==> config.mk <==
export PLATFORM = ihp-sg13g2
export DESIGN_NAME = removal_pass_scheduler
export DESIGN_NICKNAME = d
export VERILOG_FILES = /design/src/rtl/removal_pass_scheduler.sv
export SDC_FILE = /design/constraint.sdc
export NUM_CORES = 1
export LEC_CHECK = 0
export BUFFER_PORTS_ARGS = -buffer_cell sg13g2_buf_2
export CAP_MARGIN = 30
export CELL_PAD_IN_SITES_DETAIL_PLACEMENT = 1
export CELL_PAD_IN_SITES_GLOBAL_PLACEMENT = 2
export CORE_MARGIN = 24
export CORE_UTILIZATION = 29
export CTS_BUF_LIST = sg13g2_buf_2
export DETAILED_ROUTE_END_ITERATION = 7
export PLACE_DENSITY_LB_ADDON = 0.1
export SLEW_MARGIN = 25
export SYNTH_ARGS = -nofsm -noshare
export SYNTH_HDL_FRONTEND = slang
export SYNTH_SLANG_ARGS = --single-unit
export TNS_END_PERCENT = 5
==> constraint.sdc <==
create_clock -name clk -period 9.45 [get_ports clk]
set_input_delay 0.945 -clock clk [delete_from_list [all_inputs] [get_ports clk]]
set_output_delay 0.945 -clock clk [all_outputs]
set_load 0.005 [all_outputs]
==> src/rtl/removal_pass_scheduler.sv <==
`default_nettype none
// ----------------------------------------------------------------------------
// removal_pass_scheduler: streams 3-row windows per pass until no roll is removed
// Revision 1.0
// ----------------------------------------------------------------------------
module removal_pass_scheduler #(
  parameter int WIDTH      = 140,
  parameter int HEIGHT     = 140,
  parameter int ROW_AW     = 8,
  parameter int CNT_W      = 15,
  parameter int MAX_PASSES = 255
) (
  input  logic              clk,
  input  logic              rst,
  input  logic              start_i,
  output logic              busy_o,
  output logic              done_o,
  output logic [CNT_W-1:0]  first_pass_o,
  output logic [CNT_W-1:0]  total_removed_o,
  output logic [7:0]        pass_count_o,
  output logic              mem_rd_en_o,
  output logic [ROW_AW-1:0] mem_rd_addr_o,
  input  logic [WIDTH-1:0]  mem_rd_data_i,
  output logic              mem_wr_en_o,
  output logic [ROW_AW-1:0] mem_wr_addr_o,
  output logic [WIDTH-1:0]  mem_wr_data_o,
  output logic              dp_valid_o,
  output logic [ROW_AW-1:0] dp_row_idx_o,
  output logic [WIDTH-1:0]  dp_row_n_o,
  output logic [WIDTH-1:0]  dp_row_c_o,
  output logic [WIDTH-1:0]  dp_row_s_o,
  input  logic              dp_out_valid_i,
  input  logic [ROW_AW-1:0] dp_out_idx_i,
  input  logic [WIDTH-1:0]  dp_out_row_i,
  input  logic [7:0]        dp_out_cnt_i
);

  localparam int                PTR_W        = ROW_AW + 1;
  localparam logic [PTR_W-1:0]  c_HEIGHT     = PTR_W'(HEIGHT);
  localparam logic [7:0]        c_MAX_PASSES = 8'(MAX_PASSES);

  localparam logic [2:0] c_IDLE  = 3'd0;
  localparam logic [2:0] c_FETCH = 3'd1;
  localparam logic [2:0] c_SWEEP = 3'd2;
  localparam logic [2:0] c_DRAIN = 3'd3;
  localparam logic [2:0] c_CHECK = 3'd4;
  localparam logic [2:0] c_DONE  = 3'd5;

  logic [2:0]       state_q, state_d;
  logic [PTR_W-1:0] rd_ptr_q, win_cnt_q, res_cnt_q;
  logic             rd_vld_q, dp_valid_q;
  logic [ROW_AW-1:0] dp_idx_q;
  logic [WIDTH-1:0] n_q, c_q, s_q;
  logic [CNT_W-1:0] pass_rm_q, first_q, total_q;
  logic [7:0]       pass_cnt_q;

  logic             w_accept, w_res_ok, w_shift, w_in_sweep, w_clear;
  logic [CNT_W:0]   w_sum;

  always_ff @(posedge clk or posedge rst) begin
    if (rst) state_q <= c_IDLE;
    else     state_q <= state_d;
  end

  always_comb begin
    state_d = state_q;
    case (state_q)
      c_IDLE, c_DONE: if (start_i) state_d = c_FETCH;
      c_FETCH:        state_d = c_SWEEP;
      // The pad shift (south = 0) happens in the cycle win_cnt reaches HEIGHT.
      c_SWEEP:        if (win_cnt_q == c_HEIGHT) state_d = c_DRAIN;
      c_DRAIN:        if (res_cnt_q == c_HEIGHT) state_d = c_CHECK;
      c_CHECK: begin
        if ((pass_rm_q == '0) || ((pass_cnt_q + 8'd1) == c_MAX_PASSES)) state_d = c_DONE;
        else                                                           state_d = c_FETCH;
      end
      default:        state_d = c_IDLE;
    endcase
  end

  always_comb begin
    w_in_sweep      = (state_q == c_FETCH) || (state_q == c_SWEEP);
    w_clear         = (state_q == c_IDLE) || (state_q == c_DONE) || (state_q == c_CHECK);
    w_accept        = ((state_q == c_IDLE) || (state_q == c_DONE)) && start_i;
    w_res_ok        = dp_out_valid_i && ((state_q == c_SWEEP) || (state_q == c_DRAIN));
    w_shift         = rd_vld_q || (win_cnt_q == c_HEIGHT);
    w_sum           = {1'b0, total_q} + {1'b0, pass_rm_q};
    busy_o          = (state_q != c_IDLE) && (state_q != c_DONE);
    done_o          = (state_q == c_DONE);
    mem_rd_en_o     = w_in_sweep && (rd_ptr_q < c_HEIGHT);
    mem_rd_addr_o   = mem_rd_en_o ? ROW_AW'(rd_ptr_q) : '0;
    mem_wr_en_o     = w_res_ok;
    mem_wr_addr_o   = w_res_ok ? dp_out_idx_i : '0;
    mem_wr_data_o   = w_res_ok ? dp_out_row_i : '0;
    dp_valid_o      = dp_valid_q;
    dp_row_idx_o    = dp_idx_q;
    dp_row_n_o      = n_q;
    dp_row_c_o      = c_q;
    dp_row_s_o      = s_q;
    first_pass_o    = first_q;
    total_removed_o = total_q;
    pass_count_o    = pass_cnt_q;
  end

  always_ff @(posedge clk or posedge rst) begin
    if (rst) begin
      rd_ptr_q   <= '0;
      win_cnt_q  <= '0;
      res_cnt_q  <= '0;
      rd_vld_q   <= 1'b0;
      dp_valid_q <= 1'b0;
      dp_idx_q   <= '0;
      n_q        <= '0;
      c_q        <= '0;
      s_q        <= '0;
      pass_rm_q  <= '0;
      first_q    <= '0;
      total_q    <= '0;
      pass_cnt_q <= '0;
    end else begin
      rd_vld_q   <= mem_rd_en_o;
      dp_valid_q <= 1'b0;
      if (mem_rd_en_o) rd_ptr_q <= rd_ptr_q + 1'b1;
      if (w_in_sweep) begin
        if (w_shift) begin
          n_q       <= c_q;
          c_q       <= s_q;
          s_q       <= rd_vld_q ? mem_rd_data_i : '0;
          win_cnt_q <= win_cnt_q + 1'b1;
          // Centre holds a real row once two shifts have happened.
          if (win_cnt_q != '0) begin
            dp_valid_q <= 1'b1;
            dp_idx_q   <= ROW_AW'(win_cnt_q - 1'b1);
          end
        end
      end else if (w_clear) begin
        n_q       <= '0;
        c_q       <= '0;
        s_q       <= '0;
        rd_ptr_q  <= '0;
        win_cnt_q <= '0;
        res_cnt_q <= '0;
      end
      if (w_res_ok) begin
        res_cnt_q <= res_cnt_q + 1'b1;
        pass_rm_q <= pass_rm_q + CNT_W'(dp_out_cnt_i);
      end
      if (w_accept) begin
        first_q    <= '0;
        total_q    <= '0;
        pass_cnt_q <= '0;
        pass_rm_q  <= '0;
      end
      if (state_q == c_CHECK) begin
        pass_cnt_q <= pass_cnt_q + 8'd1;
        total_q    <= w_sum[CNT_W] ? {CNT_W{1'b1}} : w_sum[CNT_W-1:0];
        if (pass_cnt_q == 8'd0) first_q <= pass_rm_q;
        pass_rm_q  <= '0;
      end
    end
  end

endmodule
`default_nettype wire

==> ihp-sg13g2_excerpts/config.mk <==
# Excerpt of ihp-sg13g2/config.mk
# A value set with ?= is a default, which the design's own settings replace.
export DONT_USE_CELLS += \
sg13g2_lgcp_1 \
sg13g2_sighold \
sg13g2_slgcp_1 \
sg13g2_dfrbp_2
export IO_PLACER_V ?= Metal2
export IO_PLACER_H ?= Metal3
export MIN_ROUTING_LAYER    ?= Metal2
export MAX_ROUTING_LAYER    ?= Metal5
==> ihp-sg13g2_excerpts/tech.lef <==
# Excerpt of ihp-sg13g2/lef/sg13g2_tech.lef
LAYER Metal2
  TYPE ROUTING ;
  DIRECTION VERTICAL ;
  PITCH 0.48 ;
  WIDTH 0.20 ;
END Metal2
LAYER Metal3
  TYPE ROUTING ;
  DIRECTION HORIZONTAL ;
  PITCH 0.42 ;
  WIDTH 0.20 ;
END Metal3
LAYER Metal4
  TYPE ROUTING ;
  DIRECTION VERTICAL ;
  PITCH 0.48 ;
  WIDTH 0.20 ;
END Metal4
LAYER Metal5
  TYPE ROUTING ;
  DIRECTION HORIZONTAL ;
  PITCH 0.42 ;
  WIDTH 0.20 ;
END Metal5
# Excerpt of ihp-sg13g2/lef/sg13g2_stdcell.lef
SITE CoreSite
  CLASS CORE ;
  SIZE 0.48 BY 3.78 ;
END CoreSite
==> ihp-sg13g2_excerpts/setRC.tcl <==
# Excerpt of ihp-sg13g2/setRC.tcl
# kohm/um and pF/um, for estimates until the routed wires are extracted.
set_layer_rc -layer Metal2 -resistance 2.53519E-03 -capacitance 1.69121E-04
set_layer_rc -layer Metal3 -resistance 1.54329E-03 -capacitance 1.82832E-04
set_layer_rc -layer Metal4 -resistance 6.31424E-04 -capacitance 1.66454E-04
set_layer_rc -layer Metal5 -resistance 6.84051E-04 -capacitance 8.57431E-05
set_wire_rc -signal -resistance 2.07259E-03 -capacitance 1.73072E-04
set_wire_rc -clock -resistance 2.48603E-03 -capacitance 1.44812E-04
==> ihp-sg13g2_excerpts/cells.lib <==
/* Excerpt of the cell library that the flow read, with its values unchanged. Cells: for some kinds
   of gate, the type with the most instances after synthesis of run 1. Some cells of the worst setup
   path after synthesis of run 1 are included. Some of that path's arcs have their delay table, with
   only the index points near the path's slews and loads. The other tables are samples, cut to their
   first index points. Everything else is left out. */
/* ihp-sg13g2/lib/sg13g2_stdcell_typ_1p20V_25C.lib */
library (sg13g2_stdcell_typ_1p20V_25C) {
  delay_model : table_lookup;
  capacitive_load_unit (1,pf);
  leakage_power_unit : "1pW";
  time_unit : "1ns";
  voltage_unit : "1V";
  input_threshold_pct_fall : 50;
  input_threshold_pct_rise : 50;
  nom_temperature : 25;
  nom_voltage : 1.2;
  output_threshold_pct_fall : 50;
  output_threshold_pct_rise : 50;
  slew_lower_threshold_pct_fall : 20;
  slew_lower_threshold_pct_rise : 20;
  slew_upper_threshold_pct_fall : 80;
  slew_upper_threshold_pct_rise : 80;
  operating_conditions (sg13g2_stdcell_typ_1p20V_25C) {
    process : 1;
    temperature : 25;
    voltage : 1.2;
  }
  lu_table_template (TIMING_DELAY_7x7ds1) {
    variable_1 : input_net_transition;
    variable_2 : total_output_net_capacitance;
  }
  power_lut_template (passive_POWER_7x1ds1) {
    variable_1 : input_transition_time;
  }
  cell (sg13g2_and2_1) {
    area : 9.072;
    pin (X) {
      direction : "output";
      function : "(A*B)";
      timing () {
        related_pin : "B";
        timing_sense : positive_unate;
        timing_type : combinational;
        cell_rise (TIMING_DELAY_7x7ds1) {
          index_1 ("0.0186, 0.0966, 0.174");
          index_2 ("0.001, 0.0234");
          values ( \
            "0.0708644, 0.139707", \
            "0.101782, 0.171414", \
            "0.12286, 0.19369" \
          );
        }
      }
    }
    pin (A) {
      direction : "input";
      capacitance : 0.00254256;
    }
    pin (B) {
      direction : "input";
      capacitance : 0.00253612;
    }
  }
  cell (sg13g2_buf_1) {
    area : 7.2576;
    pin (X) {
      direction : "output";
      function : "A";
      timing () {
        related_pin : "A";
        timing_sense : positive_unate;
        timing_type : combinational;
        cell_rise (TIMING_DELAY_7x7ds1) {
          index_1 ("0.0186, 0.0966, 0.174");
          index_2 ("0.0234, 0.039");
          values ( \
            "0.115315, 0.158891", \
            "0.149228, 0.192875", \
            "0.170779, 0.214343" \
          );
        }
        cell_fall (TIMING_DELAY_7x7ds1) {
          index_1 ("0.0186, 0.0966");
          index_2 ("0.001, 0.0234");
          values ( \
            "0.0526983, 0.107891", \
            "0.0854813, 0.142136" \
          );
        }
      }
    }
    pin (A) {
      direction : "input";
      capacitance : 0.00226339;
    }
  }
  cell (sg13g2_dfrbpq_1) {
    area : 48.9888;
    cell_leakage_power : 510.516;
    pin (Q) {
      direction : "output";
      function : "IQ";
    }
    pin (CLK) {
      direction : "input";
      capacitance : 0.00276968;
      internal_power () {
        rise_power (passive_POWER_7x1ds1) {
          index_1 ("0.0186, 0.0966, 0.174");
          values ( \
            "0.0110468, 0.0106605, 0.0106869" \
          );
        }
      }
    }
    pin (D) {
      direction : "input";
      capacitance : 0.00141962;
    }
    pin (RESET_B) {
      direction : "input";
      capacitance : 0.00508666;
    }
    ff (IQ,IQN) {
      clear : "RESET_B'";
      clocked_on : "CLK";
      next_state : "D";
    }
  }
  cell (sg13g2_inv_1) {
    area : 5.4432;
    pin (Y) {
      direction : "output";
      function : "!(A)";
      timing () {
        related_pin : "A";
        timing_sense : negative_unate;
        timing_type : combinational;
        cell_rise (TIMING_DELAY_7x7ds1) {
          index_1 ("0.0186, 0.0966");
          index_2 ("0.001, 0.0234");
          values ( \
            "0.0205647, 0.0848969", \
            "0.0398334, 0.127379" \
          );
        }
      }
    }
    pin (A) {
      direction : "input";
      capacitance : 0.00286745;
    }
  }
  cell (sg13g2_nand2_1) {
    area : 7.2576;
    cell_leakage_power : 81.2456;
    pin (Y) {
      direction : "output";
      function : "!(A*B)";
    }
    pin (A) {
      direction : "input";
      capacitance : 0.00288593;
    }
    pin (B) {
      direction : "input";
      capacitance : 0.00297812;
    }
  }
  cell (sg13g2_nand3_1) {
    area : 9.072;
    pin (Y) {
      direction : "output";
      function : "!(A*B*C)";
      timing () {
        related_pin : "C";
        timing_sense : negative_unate;
        timing_type : combinational;
        cell_fall (TIMING_DELAY_7x7ds1) {
          index_1 ("0.0186, 0.0966, 0.174");
          index_2 ("0.001, 0.0234");
          values ( \
            "0.0571511, 0.192513", \
            "0.0828929, 0.223763", \
            "0.099889, 0.250183" \
          );
        }
      }
    }
    pin (A) {
      direction : "input";
      capacitance : 0.00287977;
    }
    pin (B) {
      direction : "input";
      capacitance : 0.00300949;
    }
    pin (C) {
      direction : "input";
      capacitance : 0.00297917;
    }
  }
  cell (sg13g2_o21ai_1) {
    area : 9.072;
    cell_leakage_power : 126.64;
    pin (Y) {
      direction : "output";
      function : "!((A1+A2)*B1)";
    }
    pin (A1) {
      direction : "input";
      capacitance : 0.00337155;
    }
    pin (A2) {
      direction : "input";
      capacitance : 0.0033406;
    }
    pin (B1) {
      direction : "input";
      capacitance : 0.00320963;
    }
  }
}
== Yosys cells after proc, flatten, opt, wreduce, memory -nomap -nowiden ==
Index checks and enable logic that the tools add are counted.

* Flip-flop bits (word level): 513
* Input port bits: 300
* Output and inout port bits: 627
* Word-level logic and storage cells: 98

* Add/subtract/negate cells: 7
* Order comparisons: 1
* Equal/unequal tests: 14
* Mux-type cells: 38
* Reductions and logical operators: 24

{| class="wikitable"
|+ Operators with widths
! kind !! count
|-
| $mux W140 || 9
|-
| $mux W15 || 9
|-
| $mux W9 || 8
|-
| $mux W8 || 4
|-
| $add A9 B1 Y9 const B || 3
|-
| $eq A9 B8 Y1 const B || 2
|-
| $add A15 B15 Y16 || 1
|-
| $add A15 B8 Y15 || 1
|-
| $logic_not A15 Y1 || 1
|-
| $pmux W3 S5 || 1
|-
| $mux W3 || 4
|-
| $lt A9 B8 Y1 const B || 1
|-
| $reduce_bool A9 Y1 || 1
|-
| $add A8 B1 Y8 const B || 1
|-
| $eq A8 B8 Y1 const B || 1
|-
| $logic_not A8 Y1 || 1
|-
| $ne A2 B2 Y1 const B || 4
|-
| $sub A8 B1 Y8 const B || 1
|-
| $eq A3 B2 Y1 const B || 2
|-
| $eq A3 B3 Y1 const B || 2
|-
| $logic_or A1 B1 Y1 || 6
|-
| $reduce_and A3 Y1 || 2
|-
| $reduce_bool A2 Y1 || 3
|-
| $reduce_bool A3 Y1 || 2
|-
| other kinds (8) || 14
|}

== Depth between registers and ports, before layout ==
Gate-level depths: netlist of run 1.

* Word-level depth: 6
* Mapped depth: 14
* Depth with buffers taken out: 9

== Worst setup path after synthesis of run 1 ==
OpenSTA, ideal clock, no wires.

* Kind: input -> output
* Start point: in dp_out_valid_i
* End point: out mem_wr_data_o[130]
* Arrival: 1.643 ns
* Required time: 8.505 ns
* Path slack: 6.862 ns
* Stages: 6
* Path buffers: 3
* Path through: nand3_1 buf_1 inv_1 buf_1 buf_1 and2_1

* Cells in the longest elaborated chain, start to end: 2

{| class="wikitable"
|+ Ends and longest elaborated chain
! item !! RTL line !! source
|-
| start: declaration || 32 || <nowiki>input logic dp_out_valid_i,</nowiki>
|-
| $logic_and A1 B1 Y1 || 85 || <nowiki>w_res_ok = dp_out_valid_i && ((state_q == c_SWEEP) || (state_q == c_DRAIN));</nowiki>
|-
| via mem_wr_en_o || 24 || <nowiki>output logic mem_wr_en_o,</nowiki>
|-
| $mux W140 || 94 || <nowiki>mem_wr_data_o = w_res_ok ? dp_out_row_i : '0;</nowiki>
|-
| end: declaration || 26 || <nowiki>output logic [WIDTH-1:0] mem_wr_data_o,</nowiki>
|}

The timed path passes the listed nets, and every way through them passes these cells.

== Worst setup path in the final report of run 1 ==
* Start point: reg state_q[2]
* End point: out mem_wr_data_o[109]

* Cells in the longest elaborated chain, start to end: 4
* Elaborated cells on any way between the ends: 5
* Those cells by class: eq/ne: 2; mux: 1; reduce/logical: 2

{| class="wikitable"
|+ Ends and longest elaborated chain
! item !! RTL line !! source
|-
| start: declaration || 49 || <nowiki>logic [2:0] state_q, state_d;</nowiki>
|-
| start signal: assignment || 61 || <nowiki>if (rst) state_q <= c_IDLE;</nowiki>
|-
| start signal: assignment || 62 || <nowiki>else state_q <= state_d;</nowiki>
|-
| $eq A3 B2 Y1 || 85 ||
|-
| $logic_or A1 B1 Y1 (*) || 85 ||
|-
| $logic_and A1 B1 Y1 (*) || 85 ||
|-
| $mux W140 (*) || 94 ||
|}

Mark *: on every way between the ends. The rest lies on a longest branch, timed or not.

== The excerpt's cells in the synthesized netlist of run 1 ==
{| class="wikitable"
|+ Instances and area
! cell !! count !! area (µm²)
|-
| nand2_1 || 626 || 4543.3
|-
| dfrbpq_1 || 513 || 25131.3
|-
| o21ai_1 || 353 || 3202.4
|-
| buf_1 || 206 || 1495.1
|-
| and2_1 || 184 || 1669.2
|-
| inv_1 || 180 || 979.8
|-
| nand3_1 || 20 || 181.4
|-
| other types (30) || 472 || 5231.4
|-
| total || 2554 || 42433.9
|}

== Worst setup path after synthesis of run 1, arc by arc ==
OpenSTA, ideal clock, no wires.

* Kind: input -> output
* Input arrival: 0.9450 ns

{| class="wikitable"
|+ Arcs
! cell !! pins !! edge in and out !! input transition (ns) !! fanout !! load (pF) !! arc delay (ns) !! output arrival (ns)
|-
| nand3_1 || C -> Y || rise -> fall || 0.0000 || 1 || 0.0022 || 0.0584 || 1.0034
|-
| buf_1 || A -> X || fall -> fall || 0.0624 || 7 || 0.0192 || 0.1167 || 1.1201
|-
| inv_1 || A -> Y || fall -> rise || 0.0682 || 5 || 0.0130 || 0.0751 || 1.1952
|-
| buf_1 || A -> X || rise -> rise || 0.0679 || 10 || 0.0295 || 0.1538 || 1.3490
|-
| buf_1 || A -> X || rise -> rise || 0.1284 || 10 || 0.0283 || 0.1718 || 1.5208
|-
| and2_1 || B -> X || rise -> rise || 0.1240 || 1 || 0.0050 || 0.1218 || 1.6425
|}

* Arrival: 1.6425 ns
* Required time: 8.5050 ns
* Path slack: 6.8625 ns

==> summary.log, run 1 <==
[timing] Layout Skew 0.08912 ns
[final_layout] Antenna diodes 0
[critical_path] type of element capturing the critical path output port
[floorplan] number of well-tap cells placed 0
[pwr] leakage power 5618 nW
[routing] post-detailed-route count of antenna-violating nets 0
[logic_synthesis] sequential cell area fraction in the yosys report 59.22%
[routing] ratio of routed vias to standard cells 5.775
[final_layout] most common cell after layout, fill and taps aside sg13g2_buf_2
[routing] Metal2 Wirelength 74560 um
[global_route] global-route wire length before repair 205900 um
[clock_network] cell at the root of the clock tree sg13g2_buf_2
[clock_network] clk sinks 513
[timing] unrepaired setup endpoints after global routing no
[final_layout] area of the multi-input gates 0.01426 mm2
[routing] routed vias 22020
[place] Buffers on Ports 926
[global_route] largest net degree at the start of global routing 17
[routing] number of iterations in the first detailed-routing pass 5
[floorplan] Total Die Area 0.1854 mm2
[logic_synthesis] average instance area after synthesis 16.62 um2
[clock_network] CTS H-tree depth 5
[clock_network] buffer count from post-CTS setup fixing 0
[clock_network] clock tree from TritonCTS built
[timing] final-layout setup total negative slack 0 ns
[timing] worst-margin pin slew 0.9940 ns
[routing] Metal4 wirelength from detailed routing 2776 um
[logic_synthesis] register bit total from synthesis 513
[floorplan] Horiz. Die Dim 430.6 um
[final_layout] Post-Layout Inst Area 0.05321 mm2
[logic_synthesis] Synth cell types 37
[floorplan] total I/O pin count 927
[routing] WL per Instance 38.98 um
[critical_path] Setup CP Type flip-flop to output port
[timing] final hold slack 0.2274 ns
[global_route] total global-route track usage 10.02%
[global_route] total congestion overflow 0
[logic_synthesis] count of yosys warnings during synthesis 1
[timing] Final setup violation count 0
[clock_network] Inserted Clock Buffers 181
[routing] post-detailed-routing wire length 148600 um
[timing] achievable clock frequency 0.2499 GHz
[clock_network] maximum number of buffers from clock root to sink 4
[global_route] antenna violations before repair 2
[final_layout] top library cells by usage in the layout, fill and taps aside sg13g2_buf_2, sg13g2_nand2_1, sg13g2_dfrbpq_1
[floorplan] area of the core 0.1444 mm2
[job] max-cap violations 0
[place] Final HPWL DP 124200 um
[floorplan] number of cell rows 100
[floorplan] starting density of the core 29.39%
[routing] Routed Metal3 length 71220 um
[critical_path] arrival time of data at the critical path endpoint 3.06 ns
[clock_network] clock insertion delay at the later pin of the skew report 0.74 ns
[critical_path] startpoint type of the worst setup path flip-flop
[timing] share of the clock period used by the worst path 42.35%
[pwr] maximum vdd ir drop 4.876 mV
[final_layout] area added between synthesis and finish 25.37%
[clock_network] Reg clk slew, reported paths 0.06 ns
[timing] number of hold-slack violations in the final timing report 0
[logic_synthesis] post-synth net total 2854
[run_status] run status finished, violations left
[clock_network] hold_buf cts 0
[logic_synthesis] Cell Area, Synth 0.04244 mm2
[run_status] failing checks fanout limit
[final_layout] FILL cells 10490
[clock_network] number of gates given a new drive strength after cts 0
[final_layout] share of the core filled with cells 36.84%
[worst_hold_path] worst hold-check path type flip-flop to flip-flop
[final_layout] register cell area after layout 0.02513 mm2
[logic_synthesis] gate count of the mapped netlist 2554
[timing] max-fanout violation count 1
[floorplan] Die Y 430.6 um
[global_route] number of global-route vias before repair 23920
[critical_path] Reg2Reg Setup Slack 6.52 ns
[pwr] Tot Pwr 8.231 mW
[routing] drt drc 0
[logic_synthesis] dominant synthesized flop cell sg13g2_dfrbpq_1
[timing] Final Max Slew Viols 0
[routing] initial drt markers 1107
[timing] tightest slew margin relative to the limit 60.36%
[final_layout] fraction of final layout cells sized beyond drive strength 1 29.77%
[critical_path] crit-path max FO 8
[place] final weighted congestion in routability-driven placement 0.7290
[place] dpl cell area 0.05119 mm2
[final_layout] Final Net Count 4054
[critical_path] CP Data Required Time 8.51 ns
[pwr] power density over the cells 154.7 mW/mm2
[timing] final critical path time including I/O delays and setup 4.002 ns
-- critical path, stage by stage, from the launching register on --
cell             delay [ns]
sg13g2_dfrbpq_1        0.20
sg13g2_inv_1           0.12
sg13g2_nand3_1         0.32
sg13g2_inv_1           0.28
sg13g2_buf_1           0.25
sg13g2_buf_1           0.20
sg13g2_buf_1           0.16
sg13g2_buf_1           0.17
sg13g2_buf_1           0.13
sg13g2_buf_1           0.14
sg13g2_buf_1           0.18
sg13g2_and2_1          0.13
sg13g2_buf_2           0.08
-- where the power goes --
| group | internal [mW] | switching, mW | total [mW] |
|---|---|---|---|
| Combinational | 1.05 | 1.55 | 2.60 |
| Sequential | 4.14 | 0.482 | 4.62 |
| Clock | 0.407 | 0.600 | 1.01 |
-- per-stage QoR --
| stage | cells | setup slack (ns) |
|---|---|---|
| 6_report | 3813 | 5.448 |
| 5_1_grt | 3813 | 5.021 |
| 4_1_cts | 3813 | 5.323 |
| 3_5_place_dp | 3571 | 5.492 |
| 3_3_place_gp | 3571 | 5.638 |
| 2_1_floorplan | 2554 | 3.964 |
-- cell usage after synthesis, types with 6 or more instances --
master,n,area share [%]
sg13g2_nor3_1,17,0.36
sg13g2_xor2_1,17,0.58
sg13g2_dfrbpq_1,513,59
sg13g2_a221oi_1,8,0.27
sg13g2_buf_8,11,0.61
sg13g2_a21o_1,12,0.36
sg13g2_nor2b_1,11,0.24
sg13g2_buf_2,12,0.26
sg13g2_buf_1,206,3.5
sg13g2_o21ai_1,353,7.5
sg13g2_a22oi_1,178,4.6
sg13g2_nand2_1,626,11
sg13g2_nand2b_1,6,0.13
sg13g2_and2_1,184,3.9
sg13g2_buf_4,10,0.34
sg13g2_nor2_1,68,1.2
sg13g2_nand4_1,9,0.23
sg13g2_nand3_1,20,0.43
sg13g2_a21oi_1,33,0.71
sg13g2_or2_1,12,0.26
sg13g2_nor4_1,9,0.23
sg13g2_inv_1,180,2.3
sg13g2_xnor2_1,25,0.86
-- routing by layer --
layer / vias up / part of all wire, % / global-route usage [%]
Metal1: 11180 / - / -
Metal2: 10580 / 50 / 22.95
Metal3: 249 / 48 / 17.25
Metal4: 10 / 1.9 / 0.4234
Metal5: - / 0.057 / 0
-- kinds of logic (layout without fill, tap and decap cells) --
family	count (synthesis)	in the layout	share of synthesized area (%)
AO/OA/AOI/OAI	584	584	13.44
XOR/XNOR	42	42	1.437
buffers and inverters	422	1681	7.192
flip-flops	513	513	59.22
multiplexers	5	5	0.2181
AND/OR/NAND/NOR	988	988	18.49
-- state kept, by name (all words and copies together) (netlist names), 3 cells and up --
name and count:
dp_row_c_o 140, dp_row_n_o 140, dp_row_s_o 140, first_pass_o 15
pass_rm_q 15, total_removed_o 15, rd_ptr_q 9, res_cnt_q 9
win_cnt_q 9, dp_row_idx_o 8, pass_count_o 8, state_q 3
-- cell type report --
class / count / area share (%)
clock inverters: 57 / 0.6343
repair buffers: 1257 / 20.30
multi-input cells: 1619 / 26.80
clock buffers: 185 / 3.154
flip-flops and latches: 513 / 47.23
inverters: 182 / 1.879
-- path summary, 6_finish.rpt --
kind,start,to,cells after the start
worst max-delay path,state_q[2],mem_wr_data_o[109],12
max in group asynchronous,rst,dp_row_n_o[66],9
worst max register to register,state_q[0],dp_row_s_o[20],12
worst min register to register,dp_row_c_o[103],dp_row_n_o[103],2
worst min-delay path,dp_row_c_o[103],dp_row_n_o[103],2
min in group asynchronous,rst,dp_row_s_o[127],2
No activity file was read; power rests on OpenSTA's default activity.
==> run 2: changes to the inputs <==
ABC_AREA = 1   (was default)
CORE_UTILIZATION = 32   (was 29)
clock period = 3.8 ns   (was 9.45 ns; I/O delays follow)
==> run 2 against run 1 <==
  * The run still ends with fanout limit unresolved
  * Worst hold slack better by 0.019 ns
  * Sequential cell count unchanged
  * Area after synthesis is 2.8% lower
  * Clock power increased by 140%
  * Via count rose by 2.4%
  * Synthesized cell count shrank 1.2%
  * Worst setup slack worse by 4.2 ns
  * Clock-buffer cell count fell by 8
  * Highest routed layer unchanged
  * Sequential power grew 120%
  * Total power grew 120%
==> summary.log, run 2 <==
[clock_network] buffer count from post-CTS setup fixing 0
[routing] Metal2 Wirelength 81050 um
[critical_path] crit-path max FO 8
[critical_path] Crit path max-delay family buffers and inverters
[run_status] failing checks fanout limit
[critical_path] Reg2Reg Setup Slack 1.34 ns
[timing] unrepaired setup endpoints after global routing no
[logic_synthesis] count of yosys warnings during synthesis 1
[logic_synthesis] post-synth net total 2824
[routing] post-detailed-routing wire length 157700 um
[floorplan] area of the core 0.1276 mm2
[routing] WL per Instance 39.84 um
[clock_network] clock tree from TritonCTS built
[worst_hold_path] Min-Delay Endpoint dp_row_s_o[86]
[critical_path] cell with the biggest individual delay on the critical path sg13g2_nand3_1
[critical_path] Setup CP Type flip-flop to output port
[job] max-cap violations 0
[final_layout] Post-Layout Inst Area 0.05482 mm2
[floorplan] Horiz. Die Dim 407.0 um
[logic_synthesis] sequential cell area fraction in the yosys report 60.92%
[critical_path] worst r2r path cells 14
[routing] Metal4 wirelength from detailed routing 6968 um
[final_layout] area added between synthesis and finish 32.89%
[routing] number of iterations in the first detailed-routing pass 5
[critical_path] startpoint type of the worst setup path flip-flop
[critical_path] buffering stage count on the worst path with inverters included 6
[floorplan] starting density of the core 32.34%
[logic_synthesis] register bit total from synthesis 513
[timing] achievable clock frequency 0.3844 GHz
[timing] Layout Skew 0.04220 ns
[timing] final-layout setup total negative slack 0 ns
[logic_synthesis] dominant synthesized flop cell sg13g2_dfrbpq_1
[floorplan] Die Y 407.0 um
[timing] tightest slew margin relative to the limit 79.38%
[critical_path] delay of the slowest critical-path stage 0.33 ns
[global_route] total global-route track usage 12.02%
[floorplan] Total Die Area 0.1657 mm2
[clock_network] CTS H-tree depth 5
[timing] share of the clock period used by the worst path 68.45%
[logic_synthesis] library cell with the highest instance count after synthesis sg13g2_dfrbpq_1
[clock_network] Inserted Clock Buffers 174
[routing] Routed Metal3 length 69550 um
[run_status] run status finished, violations left
[global_route] total congestion overflow 0
[global_route] antenna violations before repair 6
[pwr] power density over the cells 334.2 mW/mm2
[global_route] global-route wire length before repair 218100 um
[final_layout] area of the multi-input gates 0.01264 mm2
[critical_path] reg-to-reg endpoint dp_row_n_o[10]
[floorplan] number of well-tap cells placed 0
[logic_synthesis] Commonest cells post-synth sg13g2_dfrbpq_1, sg13g2_o21ai_1, sg13g2_nand2_1
[routing] drt drc 0
[clock_network] clk sinks 513
[worst_hold_path] worst hold-check path type primary input to flip-flop
[clock_network] Reg clk slew, reported paths 0.05 ns
[final_layout] Final Net Count 4195
[timing] number of hold-slack violations in the final timing report 0
[final_layout] top library cells by usage in the layout, fill and taps aside sg13g2_buf_2, sg13g2_dfrbpq_1, sg13g2_o21ai_1
[global_route] largest net degree at the start of global routing 17
[final_layout] most common cell after layout, fill and taps aside sg13g2_buf_2
[timing] final critical path time including I/O delays and setup 2.601 ns
[pwr] maximum vdd ir drop 13.38 mV
[timing] max-fanout violation count 1
[critical_path] arrival time of data at the critical path endpoint 2.22 ns
[logic_synthesis] post-synthesis cell type with the largest combined area sg13g2_dfrbpq_1
[critical_path] reg-to-reg startpoint state_q[1]
[final_layout] register cell area after layout 0.02513 mm2
[place] Final HPWL DP 132100 um
[timing] worst-margin pin slew 0.5170 ns
[critical_path] most repeated library cell on the critical path sg13g2_buf_1
[logic_synthesis] Synth cell types 29
[logic_synthesis] area fraction of the dominant cell type after synthesis 60.92%
[clock_network] cell at the root of the clock tree sg13g2_buf_2
[critical_path] CP Data Required Time 3.42 ns
[logic_synthesis] gate count of the mapped netlist 2524
[routing] routed vias 22560
[worst_hold_path] worst hold start mem_rd_data_i[86]
[logic_synthesis] top cells by area, synth sg13g2_dfrbpq_1, sg13g2_o21ai_1, sg13g2_nand2_1
[pwr] leakage power 4508 nW
[floorplan] total I/O pin count 927
[final_layout] fraction of final layout cells sized beyond drive strength 1 29.82%
[clock_network] maximum number of buffers from clock root to sink 4
[place] dpl cell area 0.05035 mm2
[routing] initial drt markers 1246
[critical_path] Critical Path, Cell by Cell inv_1 -> nand3_1 -> buf_4 -> buf_1 -> buf_1 -> buf_1 -> nor2b_1 -> buf_2
[place] final weighted congestion in routability-driven placement 0.7775
[timing] Final Max Slew Viols 0
[logic_synthesis] Cell Area, Synth 0.04125 mm2
[floorplan] number of cell rows 94
[timing] Final setup violation count 0
[place] Buffers on Ports 926
[routing] post-detailed-route count of antenna-violating nets 0
[global_route] number of global-route vias before repair 24430
[routing] ratio of routed vias to standard cells 5.697
[logic_synthesis] average instance area after synthesis 16.34 um2
[clock_network] clock insertion delay at the later pin of the skew report 0.70 ns
[critical_path] type of element capturing the critical path output port
[final_layout] FILL cells 9048
[worst_hold_path] cell depth of the worst hold path 4
==> run 2: cell types whose count changed in the layout (fill, tap and decap cells not counted), sizes merged, moves of 17 or more <==
cell	change
a22oi	-175
and2	-182
buf	-54
dlygate4sd3	+153
inv	+204
nand2	-167
nand2b	+17
nand3	+154
nor2b	+143
o21ai	+126
xnor2	-18
==> run 2: area by class of cell <==
| type | count | area share, % |
|---|---|---|
| sequential | 513 | 45.84 |
| timing repair buffer | 1364 | 23.68 |
| multi-input combinational | 1460 | 23.06 |
| inverter | 382 | 3.819 |
| clock buffer | 177 | 2.929 |
| clock inverter | 61 | 0.6487 |
| antenna | 2 | 0.01986 |
==> run 2: worst max path at each step <==
stage / start / to / slack (ns) / cells past startpoint
6_report: state_q[2] / mem_wr_addr_o[2] / 1.20 / 8
5_1_grt: state_q[2] / mem_wr_addr_o[0] / 0.83 / 8
4_1_cts: state_q[2] / mem_wr_addr_o[2] / 1.03 / 8
3_5_place_dp: state_q[1] / dp_row_n_o[15] / 1.33 / 14
3_3_place_gp: state_q[1] / dp_row_n_o[5] / 1.42 / 14
2_1_floorplan: rst / dp_row_c_o[0] / 1.01 / 1
==> run 2: logic make-up after synthesis <==
logic type	synth area share, %
compound gates	11.49
xor+xnor	0.5630
buf+inv	8.436
flops	60.92
simple gates	18.59
==> run 2: layer usage <==
| metal | vias to the layer above | part of all wire (%) | global-route usage, % |
|---|---|---|---|
| Metal2 | 10950 | 51 | 28.59 |
| Metal4 | 18 | 4.4 | 1.547 |
| Metal3 | 420 | 44 | 19.01 |
| Metal5 | - | 0.10 | 0 |
| Metal1 | 11170 | - | - |
==> run 2: worst reg2reg max path: stages, from the launching register on <==
cell and delay, ns:
sg13g2_dfrbpq_1 0.23, sg13g2_nor2_1 0.11, sg13g2_nor2_1 0.06, sg13g2_nand2_2 0.05, sg13g2_inv_2 0.04, sg13g2_nand2_1 0.04, sg13g2_o21ai_1 0.14, sg13g2_nor2_1 0.45
sg13g2_buf_1 0.31, sg13g2_buf_1 0.22, sg13g2_buf_1 0.20, sg13g2_buf_1 0.19, sg13g2_buf_1 0.17, sg13g2_nand2_1 0.09, sg13g2_o21ai_1 0.06
==> run 2: timing repair <==
item | 4_1_cts | 5_1_grt
setup endpoints to repair | 0 | 0
hold buffers | 151 | 2
resized for setup | 0 | 0
endpoints found under the hold margin | 152 | 2
==> run 2: power breakdown <==
part           internal [mW]  total (mW)  switching [mW]
Clock                  0.974        2.43            1.45
Sequential              9.32        10.0           0.719
Combinational           2.04        5.86            3.82
==> run 2: stage by stage <==
| stage | utilization (%) | total power, mW | setup WS (ns) | instances | hold slack [ns] |
|---|---|---|---|---|---|
| 6_report | 42.97 | 18.32 | 1.199 | 3959 | 0.2463 |
| 5_1_grt | 42.97 | 19.43 | 0.8344 | 3959 | 0.07608 |
| 4_1_cts | 42.94 | 18.43 | 1.035 | 3955 | 0.007292 |
| 3_5_place_dp | 39.47 | 15.97 | 1.332 | 3566 | 0.2690 |
| 3_3_place_gp | 39.47 | 15.85 | 1.420 | 3566 | 0.2738 |
| 2_1_floorplan | - | 12.74 | 1.012 | 2524 | 0.2546 |
